## config.mk

```make
export PLATFORM = asap7
export DESIGN_NAME = ysyx_23060072_regfile_mp_flat
export DESIGN_NICKNAME = d
export VERILOG_FILES = /design/src/rtl/ysyx_23060072_regfile_mp_if.sv /design/src/rtl/ysyx_23060072_regfile_mp.sv /design/src/flat_wrapper.sv
export SDC_FILE = /design/constraint.sdc
export NUM_CORES = 1
export LEC_CHECK = 0
export ABC_AREA = 1
export BUFFER_PORTS_ARGS = -buffer_cell BUFx2_ASAP7_75t_R
export CAP_MARGIN = 40
export CELL_PAD_IN_SITES_DETAIL_PLACEMENT = 0
export CELL_PAD_IN_SITES_GLOBAL_PLACEMENT = 1
export CORE_ASPECT_RATIO = 1.1
export CORE_MARGIN = 1
export CORE_UTILIZATION = 55
export CORNER = BC
export DETAILED_ROUTE_END_ITERATION = 12
export GPL_TIMING_DRIVEN = 1
export PLACE_DENSITY_LB_ADDON = 0.1
export SLEW_MARGIN = 20
export SYNTH_ARGS = -nofsm -noshare
export SYNTH_HDL_FRONTEND = slang
export SYNTH_SLANG_ARGS = --single-unit
```

## constraint.sdc

```tcl
# times in ps, capacitances in fF
create_clock -name clk -period 425 [get_ports clk]
set_input_delay 21.25 -clock clk [delete_from_list [all_inputs] [get_ports clk]]
set_output_delay 21.25 -clock clk [all_outputs]
set_load 0.5 [all_outputs]
```

## src/rtl/ysyx_23060072_regfile_mp_if.sv

```systemverilog
// ysyx_23060072_regfile_mp_if: read, writeback, issue and clear signals of the multi-port register file
interface ysyx_23060072_regfile_mp_if #(
  parameter int XLEN   = 32,
  parameter int AW     = 4,
  parameter int NUM_RD = 2,
  parameter int NUM_WR = 1
);
  logic [NUM_RD*AW-1:0]   rd_addr_i;
  logic [NUM_RD*XLEN-1:0] rd_data_o;
  logic [NUM_RD-1:0]      rd_busy_o;
  logic [NUM_WR-1:0]      wr_en_i;
  logic [NUM_WR*AW-1:0]   wr_addr_i;
  logic [NUM_WR*XLEN-1:0] wr_data_i;
  logic                   iss_valid_i;
  logic [AW-1:0]          iss_rd_i;
  logic                   iss_ready_o;
  logic                   clr_req_i;
  logic                   clr_busy_o;
  modport master (
    output rd_addr_i, wr_en_i, wr_addr_i, wr_data_i, iss_valid_i, iss_rd_i, clr_req_i,
    input  rd_data_o, rd_busy_o, iss_ready_o, clr_busy_o
  );
  modport slave (
    input  rd_addr_i, wr_en_i, wr_addr_i, wr_data_i, iss_valid_i, iss_rd_i, clr_req_i,
    output rd_data_o, rd_busy_o, iss_ready_o, clr_busy_o
  );
endinterface

```

## src/rtl/ysyx_23060072_regfile_mp.sv

```systemverilog
// ysyx_23060072_regfile_mp: multi-port register file with busy scoreboard and sequential clear engine
// Define YSYX_23060072_RF_BYPASS_EN to forward same-cycle writeback data to the read ports.
module ysyx_23060072_regfile_mp #(
  parameter int XLEN   = 32,
  parameter int DEPTH  = 16,
  parameter int NUM_RD = 2,
  parameter int NUM_WR = 1
) (
  input logic clk,
  input logic rst_n,
  ysyx_23060072_regfile_mp_if.slave bus
);
  localparam int AW = $clog2(DEPTH);
`ifdef YSYX_23060072_RF_BYPASS_EN
  localparam bit BYP = 1'b1;
`else
  localparam bit BYP = 1'b0;
`endif
  typedef enum logic {IDLE, CLEAR} state_t;
  state_t state, state_nx;
  logic [XLEN-1:0] regs [DEPTH];
  logic [XLEN-1:0] wr_val [DEPTH];
  logic [DEPTH-1:0] busy, wr_hit, set_mask;
  logic [AW-1:0] cnt;
  logic idle, fire;
  assign idle = state == IDLE;
  // later ports overwrite earlier ones, so the highest index wins on a collision
  always_comb begin
    wr_hit = '0;
    for (int r = 0; r < DEPTH; r++) wr_val[r] = '0;
    for (int p = 0; p < NUM_WR; p++)
      if (bus.wr_en_i[p]) begin
        wr_hit[bus.wr_addr_i[p*AW +: AW]] = 1'b1;
        wr_val[bus.wr_addr_i[p*AW +: AW]] = bus.wr_data_i[p*XLEN +: XLEN];
      end
  end
  assign bus.iss_ready_o = idle && (bus.iss_rd_i == '0 || !busy[bus.iss_rd_i] || wr_hit[bus.iss_rd_i]);
  assign bus.clr_busy_o = !idle;
  assign fire = bus.iss_valid_i && bus.iss_ready_o;
  assign set_mask = (fire && bus.iss_rd_i != '0) ? DEPTH'(1) << bus.iss_rd_i : '0;
  always_comb state_nx = idle ? (bus.clr_req_i ? CLEAR : IDLE) : (cnt == AW'(DEPTH - 1) ? IDLE : CLEAR);
  always_ff @(posedge clk or negedge rst_n)
    if (!rst_n) begin
      state <= IDLE;
      cnt <= '0;
      busy <= '0;
      for (int r = 0; r < DEPTH; r++) regs[r] <= '0;
    end else begin
      state <= state_nx;
      if (idle) begin
        for (int r = 1; r < DEPTH; r++) if (wr_hit[r]) regs[r] <= wr_val[r];
        busy <= bus.clr_req_i ? '0 : (busy & ~wr_hit) | set_mask;
        cnt <= bus.clr_req_i ? AW'(1) : '0;
      end else begin
        regs[cnt] <= '0;
        cnt <= cnt + AW'(1);
      end
    end
  for (genvar k = 0; k < NUM_RD; k++) begin : g_rd
    logic [AW-1:0] a;
    logic hit;
    assign a = bus.rd_addr_i[k*AW +: AW];
    assign hit = BYP && idle && a != '0 && wr_hit[a];
    assign bus.rd_data_o[k*XLEN +: XLEN] = (a == '0) ? '0 : hit ? wr_val[a] : regs[a];
    assign bus.rd_busy_o[k] = busy[a] && !hit;
  end
endmodule
```

## src/flat_wrapper.sv

```systemverilog
// flat-port wrapper written by rule: the top's interface ports become plain ports
module ysyx_23060072_regfile_mp_flat 
#(
  parameter int XLEN   = 32,
  parameter int DEPTH  = 16,
  parameter int NUM_RD = 2,
  parameter int NUM_WR = 1
)
  (clk, rst_n, bus_rd_addr_i, bus_wr_en_i, bus_wr_addr_i, bus_wr_data_i, bus_iss_valid_i, bus_iss_rd_i, bus_clr_req_i, bus_rd_data_o, bus_rd_busy_o, bus_iss_ready_o, bus_clr_busy_o);
  ysyx_23060072_regfile_mp_if #(.XLEN(XLEN), .NUM_RD(NUM_RD), .NUM_WR(NUM_WR)) bus_i ();
  input logic clk;
  input logic rst_n;
  input wire logic [$bits(bus_i.rd_addr_i)-1:0] bus_rd_addr_i;
  input wire logic [$bits(bus_i.wr_en_i)-1:0] bus_wr_en_i;
  input wire logic [$bits(bus_i.wr_addr_i)-1:0] bus_wr_addr_i;
  input wire logic [$bits(bus_i.wr_data_i)-1:0] bus_wr_data_i;
  input wire logic [$bits(bus_i.iss_valid_i)-1:0] bus_iss_valid_i;
  input wire logic [$bits(bus_i.iss_rd_i)-1:0] bus_iss_rd_i;
  input wire logic [$bits(bus_i.clr_req_i)-1:0] bus_clr_req_i;
  output wire logic [$bits(bus_i.rd_data_o)-1:0] bus_rd_data_o;
  output wire logic [$bits(bus_i.rd_busy_o)-1:0] bus_rd_busy_o;
  output wire logic [$bits(bus_i.iss_ready_o)-1:0] bus_iss_ready_o;
  output wire logic [$bits(bus_i.clr_busy_o)-1:0] bus_clr_busy_o;
  assign bus_i.rd_addr_i = bus_rd_addr_i;
  assign bus_i.wr_en_i = bus_wr_en_i;
  assign bus_i.wr_addr_i = bus_wr_addr_i;
  assign bus_i.wr_data_i = bus_wr_data_i;
  assign bus_i.iss_valid_i = bus_iss_valid_i;
  assign bus_i.iss_rd_i = bus_iss_rd_i;
  assign bus_i.clr_req_i = bus_clr_req_i;
  assign bus_rd_data_o = bus_i.rd_data_o;
  assign bus_rd_busy_o = bus_i.rd_busy_o;
  assign bus_iss_ready_o = bus_i.iss_ready_o;
  assign bus_clr_busy_o = bus_i.clr_busy_o;
  ysyx_23060072_regfile_mp #(.XLEN(XLEN), .DEPTH(DEPTH), .NUM_RD(NUM_RD), .NUM_WR(NUM_WR)) u_core (.clk(clk), .rst_n(rst_n), .bus(bus_i));
endmodule
```

==> results.cfg, run 1 <==
[finish]
layout-drive-gt1-share = 0.2396
antenna_cells = 0
instances_no_fill = 4557
n_fill_cell = 5006
nets = 4300
final_common_cell = AO32x1
syn_to_final_growth_pct = 9.606
final_cell_mix = AO32x1 (553), DFFASRHQNx1 (533), TIEHIx1 (533)

[sta]
rsz0062_at_grt = no
min_period_over_period = 0.8494
fin_tns_setup_ps = 0
max_freq_mhz = 2770
finalSetupViolations = 0
max-slew-margin-rel = 0.1089
fin_skew_ps = 10.61
fin_crit_ps = 361.0
maxSlewViolCount = 0
layout_setup_ws_ps = 63.99
worstMarginPinSlew_ps = 285.2
hold_viol_final = 0
hold_slack_ps = 3.063

[clock_network]
clockBufferDepth = 3
cts_tree = built
cts_root_buf = BUFx8
cts.reportedPaths.clkPinSlew_ps = 17
ctsHtreeMaxLevel = 1
cts_sinks = 533
insertion_delay_ps = 81
post_cts_resized = 0
cts_made_buffers = 29

[routing]
ant_nets = 0
drcViolationCount = 0
m3_length_um = 8411
routed_via_density = 9.238
drt_iter0_markers = 1220
routed_wl_um = 16510
dr.pass1.iters = 5
wl_per_cell_um = 3.622
wl_m2_um = 4746
route.m4.wl_um = 2866
dr_total_vias = 42100

[setup_path]
cp_max_fo = 138
criticalPathCategory = flip-flop to flip-flop
crit_path_start_kind = flip-flop
worstPathRequired_ps = 495
endpoint_kind = flip-flop
arrival_ps = 431
reg2regPathDepth = 4

[global_route]
grt_max_degree = 139
busiest_layer = M2
grt_use_total = 0.1904
grt_pass1_vias = 35320
m3_usage = 0.4098
grtUsagem2 = 0.4371
grt_pass1_wl_um = 23220
use_m4 = 0.04714
overflow = 0

[placed_design]
dpl.hpwl_um = 9033
dp_cells = 4347
portBuffers = 120
place_ws_ps = 92.59
gp_congestion = 0.5754

[floorplan]
dieArea_sq_um = 1006
die_x_um = 30.33
rows = 115
start_util = 0.5528
die_h_um = 33.17
coreArea_sq_um = 878.6
ios = 121

[outcome]
status = completed

[hold_path]
min_path_type = input pin to flip-flop
timing.hold.worst_path_depth = 4

[power]
leakage_nw = 257.4
ir_worst_vdd_uv = 5795
power_density_nw_per_um2 = 9894

[logic_synthesis]
syn-cell-area_sq_um = 485.7
synth.distinct_cells = 29
yosysWarnings = 1
avgSynthCellArea_sq_um = 0.1306
yosys_register_bits = 533
synth_cells = 3719
seq_area_frac_synth = 0.4160

[flow_run]
maxCapViolCount = 0
-- final cells by class --
cell class / instances / area (sq um) / share of cell area
Clock buffer: 43 / 11.14 / 0.02092
Tap cell: 288 / 8.398 / 0.01578
Clock inverter: 10 / 1.064 / 0.001999
Multi-Input combinational cell: 2251 / 230.6 / 0.4331
Inverter: 528 / 23.44 / 0.04404
Tie cell: 533 / 23.31 / 0.04379
Timing Repair Buffer: 371 / 32.40 / 0.06086
Sequential cell: 533 / 202.1 / 0.3795
-- logic make-up (layout without fill, tap and decap cells) --
| kind of cell | count (synthesis) | after routing | synth area share |
|---|---|---|---|
| compound gates | 1765 | 1765 | 0.3837 |
| buf+inv | 934 | 952 | 0.1093 |
| flops | 533 | 533 | 0.4160 |
| simple gates | 486 | 486 | 0.09093 |
| other cells | 1 | 533 | 0.00009005 |
-- Yosys cell counts --
| cell type | number | area (sq um) |
|---|---|---|
| AND2x2 | 7 | 0.6124 |
| AND2x4 | 1 | 0.1458 |
| AND3x1 | 9 | 0.7873 |
| AND3x2 | 1 | 0.1021 |
| AO21x1 | 456 | 39.89 |
| AO221x1 | 43 | 6.269 |
| AO22x1 | 2 | 0.2624 |
| AO32x1 | 553 | 64.50 |
| AOI211x1 | 1 | 0.1750 |
| AOI21x1 | 94 | 10.96 |
| BUFx2 | 398 | 29.01 |
| BUFx3 | 6 | 0.5249 |
| BUFx4f | 1 | 0.1166 |
| BUFx6f | 1 | 0.1458 |
| DFFASRHQNx1 | 533 | 202.0 |
| INVx1 | 520 | 22.74 |
| INVx2 | 4 | 0.2333 |
| INVx3 | 4 | 0.2916 |
| NAND2x1 | 345 | 30.18 |
| NAND3x1 | 2 | 0.3208 |
| NAND3x2 | 3 | 0.8748 |
| NOR2x1 | 87 | 7.611 |
| NOR2x2 | 14 | 2.041 |
| OA211x2 | 32 | 3.732 |
| OA21x2 | 517 | 52.77 |
| OAI21x1 | 67 | 7.815 |
| OR2x2 | 10 | 0.8748 |
| OR3x1 | 7 | 0.6124 |
| TIEHIx1 | 1 | 0.04374 |
-- what timing repair did --
action                                 CTS  global route
hold buffers                           151             1
endpoints found under the hold margin  640            23
setup buffers                            0             0
-- worst paths after layout --
kind | from | to | slack [ps]
setup / recovery | u_core.state$_DFF_PN0_ | u_core.regs[36]$_DFFE_PN0P_ | 64
hold / removal | bus_wr_data_i[28] | u_core.regs[124]$_DFFE_PN0P_ | 3
hold reg to reg | u_core.regs[483]$_DFFE_PN0P_ | u_core.regs[483]$_DFFE_PN0P_ | 41
min in group asynchronous | rst_n | u_core.regs[310]$_DFFE_PN0P_ | 4
setup reg to reg | u_core.state$_DFF_PN0_ | u_core.regs[36]$_DFFE_PN0P_ | 64
max in group asynchronous | rst_n | u_core.regs[319]$_DFFE_PN0P_ | 279
-- worst max-delay path: stages, from the launching register on --
cell and delay, ps:
DFFASRHQNx1 52, BUFx6f 25, BUFx6f 67, AO32x1 43, BUFx2 14
-- metal layers --
metal  share of wire  vias to the layer above
M7                 0                        -
M6           0.00048                        0
M5             0.029                        8
M4              0.17                      372
M3              0.51                     4492
M2              0.29                    23450
M1                 -                    13780
-- registers in the layout, indices dropped and copies added, names as in the netlist --
| name | cells |
|---|---|
| u_core.regs | 512 |
| u_core.busy | 16 |
| u_core.cnt | 4 |
| u_core.state | 1 |
-- metrics by stage --
step / power, mW / utilization / instance area, sq um
floorplan: 3.239 / - / 509.0
global placement: 3.685 / 0.5763 / 506.4
detailed placement: 3.717 / 0.5776 / 507.5
CTS: 5.181 / 0.6040 / 530.7
global route: 5.367 / 0.6059 / 532.4
finish: 5.267 / 0.6059 / 532.4
-- power by group --
| group | switching, mW | leakage [nW] | internal (mW) |
|---|---|---|---|
| combinational | 1.40 | 193 | 0.761 |
| clock | 0.705 | 11.6 | 0.750 |
| sequential | 0.185 | 53.3 | 1.46 |
| total | 2.29 | 257 | 2.97 |
(Power assumes the default switching activity.)
==> inputs of run 2 (changes only) <==
- CORE_UTILIZATION: 55 -> 46
- clock period: 425 -> 310 ps (I/O delays scaled with it)
==> results.cfg, run 2 (synthesis gave the netlist of run 1 again) <==
[outcome]
status = completed

[routing]
ant_nets = 0
dr.pass1.iters = 5
routed_via_density = 9.157
drcViolationCount = 0
wl_per_cell_um = 3.790
drt_iter0_markers = 1114
dr_total_vias = 42830
routed_wl_um = 17720

[finish]
reg_top3 = u_core.regs x512, u_core.busy x16, u_core.cnt x4
nets = 4395
syn_to_final_growth_pct = 11.73
layout-drive-gt1-share = 0.2562
largest-register = u_core.regs
final_cell_mix = AO32x1 (553), DFFASRHQNx1 (533), TIEHIx1 (533)
final_common_cell = AO32x1
antenna_cells = 0
design_area_sq_um = 542.7
largest_reg_flops = 512
postLayoutCoreUtil = 0.5196

[sta]
worstMarginPinSlew_ps = 249.5
max-slew-margin-rel = 0.2203
fin_skew_ps = 10.80
hold_viol_final = 0
fin_crit_ps = 273.8
fin_tns_setup_ps = 0
max_freq_mhz = 3652
rsz0062_at_grt = no
maxSlewViolCount = 0
min_period_over_period = 0.8834
finalSetupViolations = 0

[hold_path]
min_path_type = input pin to flip-flop

[clock_network]
cts_root_buf = BUFx8
insertion_delay_ps = 83
ctsHtreeMaxLevel = 1
cts_made_buffers = 31
cts_setup_buffers = 0
cts.reportedPaths.clkPinSlew_ps = 14
cts_sinks = 533
cts_tree = built
clockBufferDepth = 3

[setup_path]
r2r_slack_ps = 36
worstPathRequired_ps = 378
crit_path_start_kind = flip-flop
endpoint_kind = flip-flop
criticalPathCategory = flip-flop to flip-flop
arrival_ps = 342
cp_max_fo = 100

[placed_design]
gp_congestion = 0.5768
portBuffers = 120
place_area_sq_um = 515.9
dpl.hpwl_um = 10120

[global_route]
grt_max_degree = 106
grt_use_total = 0.1731
grt_pass1_vias = 35680
overflow = 0
grt_pass1_wl_um = 24500

[floorplan]
start_util = 0.4651
die_x_um = 32.98
coreArea_sq_um = 1044
ios = 121
rows = 125
die_h_um = 36.08
dieArea_sq_um = 1190

[power]
ir_worst_vdd_uv = 7218
leakage_nw = 266.6
power_density_nw_per_um2 = 13800

[flow_run]
maxCapViolCount = 0
-- run 2: changes by cell type in the layout (fill, tap and decap cells not counted), sizes merged --
cell	previous run	this run
CKINVDC	1	0
INV	537	535
BUF	414	512
-- run 2: final timing paths --
path	start	end	depth (start not counted)
max	u_core.state$_DFF_PN0_	u_core.regs[8]$_DFFE_PN0P_	5
min	bus_wr_data_i[18]	u_core.regs[50]$_DFFE_PN0P_	5
max reg2reg	u_core.state$_DFF_PN0_	u_core.regs[8]$_DFFE_PN0P_	5
min reg2reg	u_core.regs[510]$_DFFE_PN0P_	u_core.regs[510]$_DFFE_PN0P_	1
max in group asynchronous	rst_n	u_core.regs[75]$_DFFE_PN0P_	7
min in group asynchronous	rst_n	u_core.regs[454]$_DFFE_PN0P_	6
-- run 2: cell type report --
type	count	area, sq um
Timing Repair Buffer	464	41.12
Tie cell	533	23.31
Clock inverter	7	0.5686
Clock buffer	48	12.48
Sequential cell	533	202.1
Inverter	528	23.44
Multi-Input combinational cell	2251	230.6
Tap cell	313	9.127
Fill cell	5750	501.6
-- run 2: per-layer routing --
metal | wire, um | global-route usage
M2 | 5665 | 0.3939
M3 | 9186 | 0.3771
M4 | 2481 | 0.04536
M5 | 389 | 0.02525
M6 | 1 | 0
M7 | 0 | 0
-- run 2: timing repair --
action                     4_1_cts  5_1_grt
hold buffers                   186        0
setup endpoints to repair        0        0
hold endpoints to repair       689        0
-- run 2: critical path, stage by stage (launching register included) --
cell,delay (ps)
DFFASRHQNx1,46
BUFx6f,34
BUFx6f,29
BUFx3,45
AO32x1,29
BUFx2,14
-- run 2: per-stage QoR --
step           power (mW)  worst slack, ps  std cells  hold slack [ps]
2_1_floorplan       4.440            113.0       4251           -1.404
3_3_place_gp        5.173            41.53       4431            30.81
3_5_place_dp        5.232            52.27       4436            27.25
4_1_cts             7.408            32.39       4677          0.07385
5_1_grt             7.634            29.19       4677            1.385
6_report            7.489            36.16       4677            5.120
-- run 2: where the power goes --
group / internal (mW) / leakage, nW / total, mW / switching (mW)
Sequential: 2.00 / 53.3 / 2.26 / 0.256
Combinational: 1.10 / 201 / 3.09 / 2.00
Clock: 1.15 / 12.7 / 2.14 / 0.989
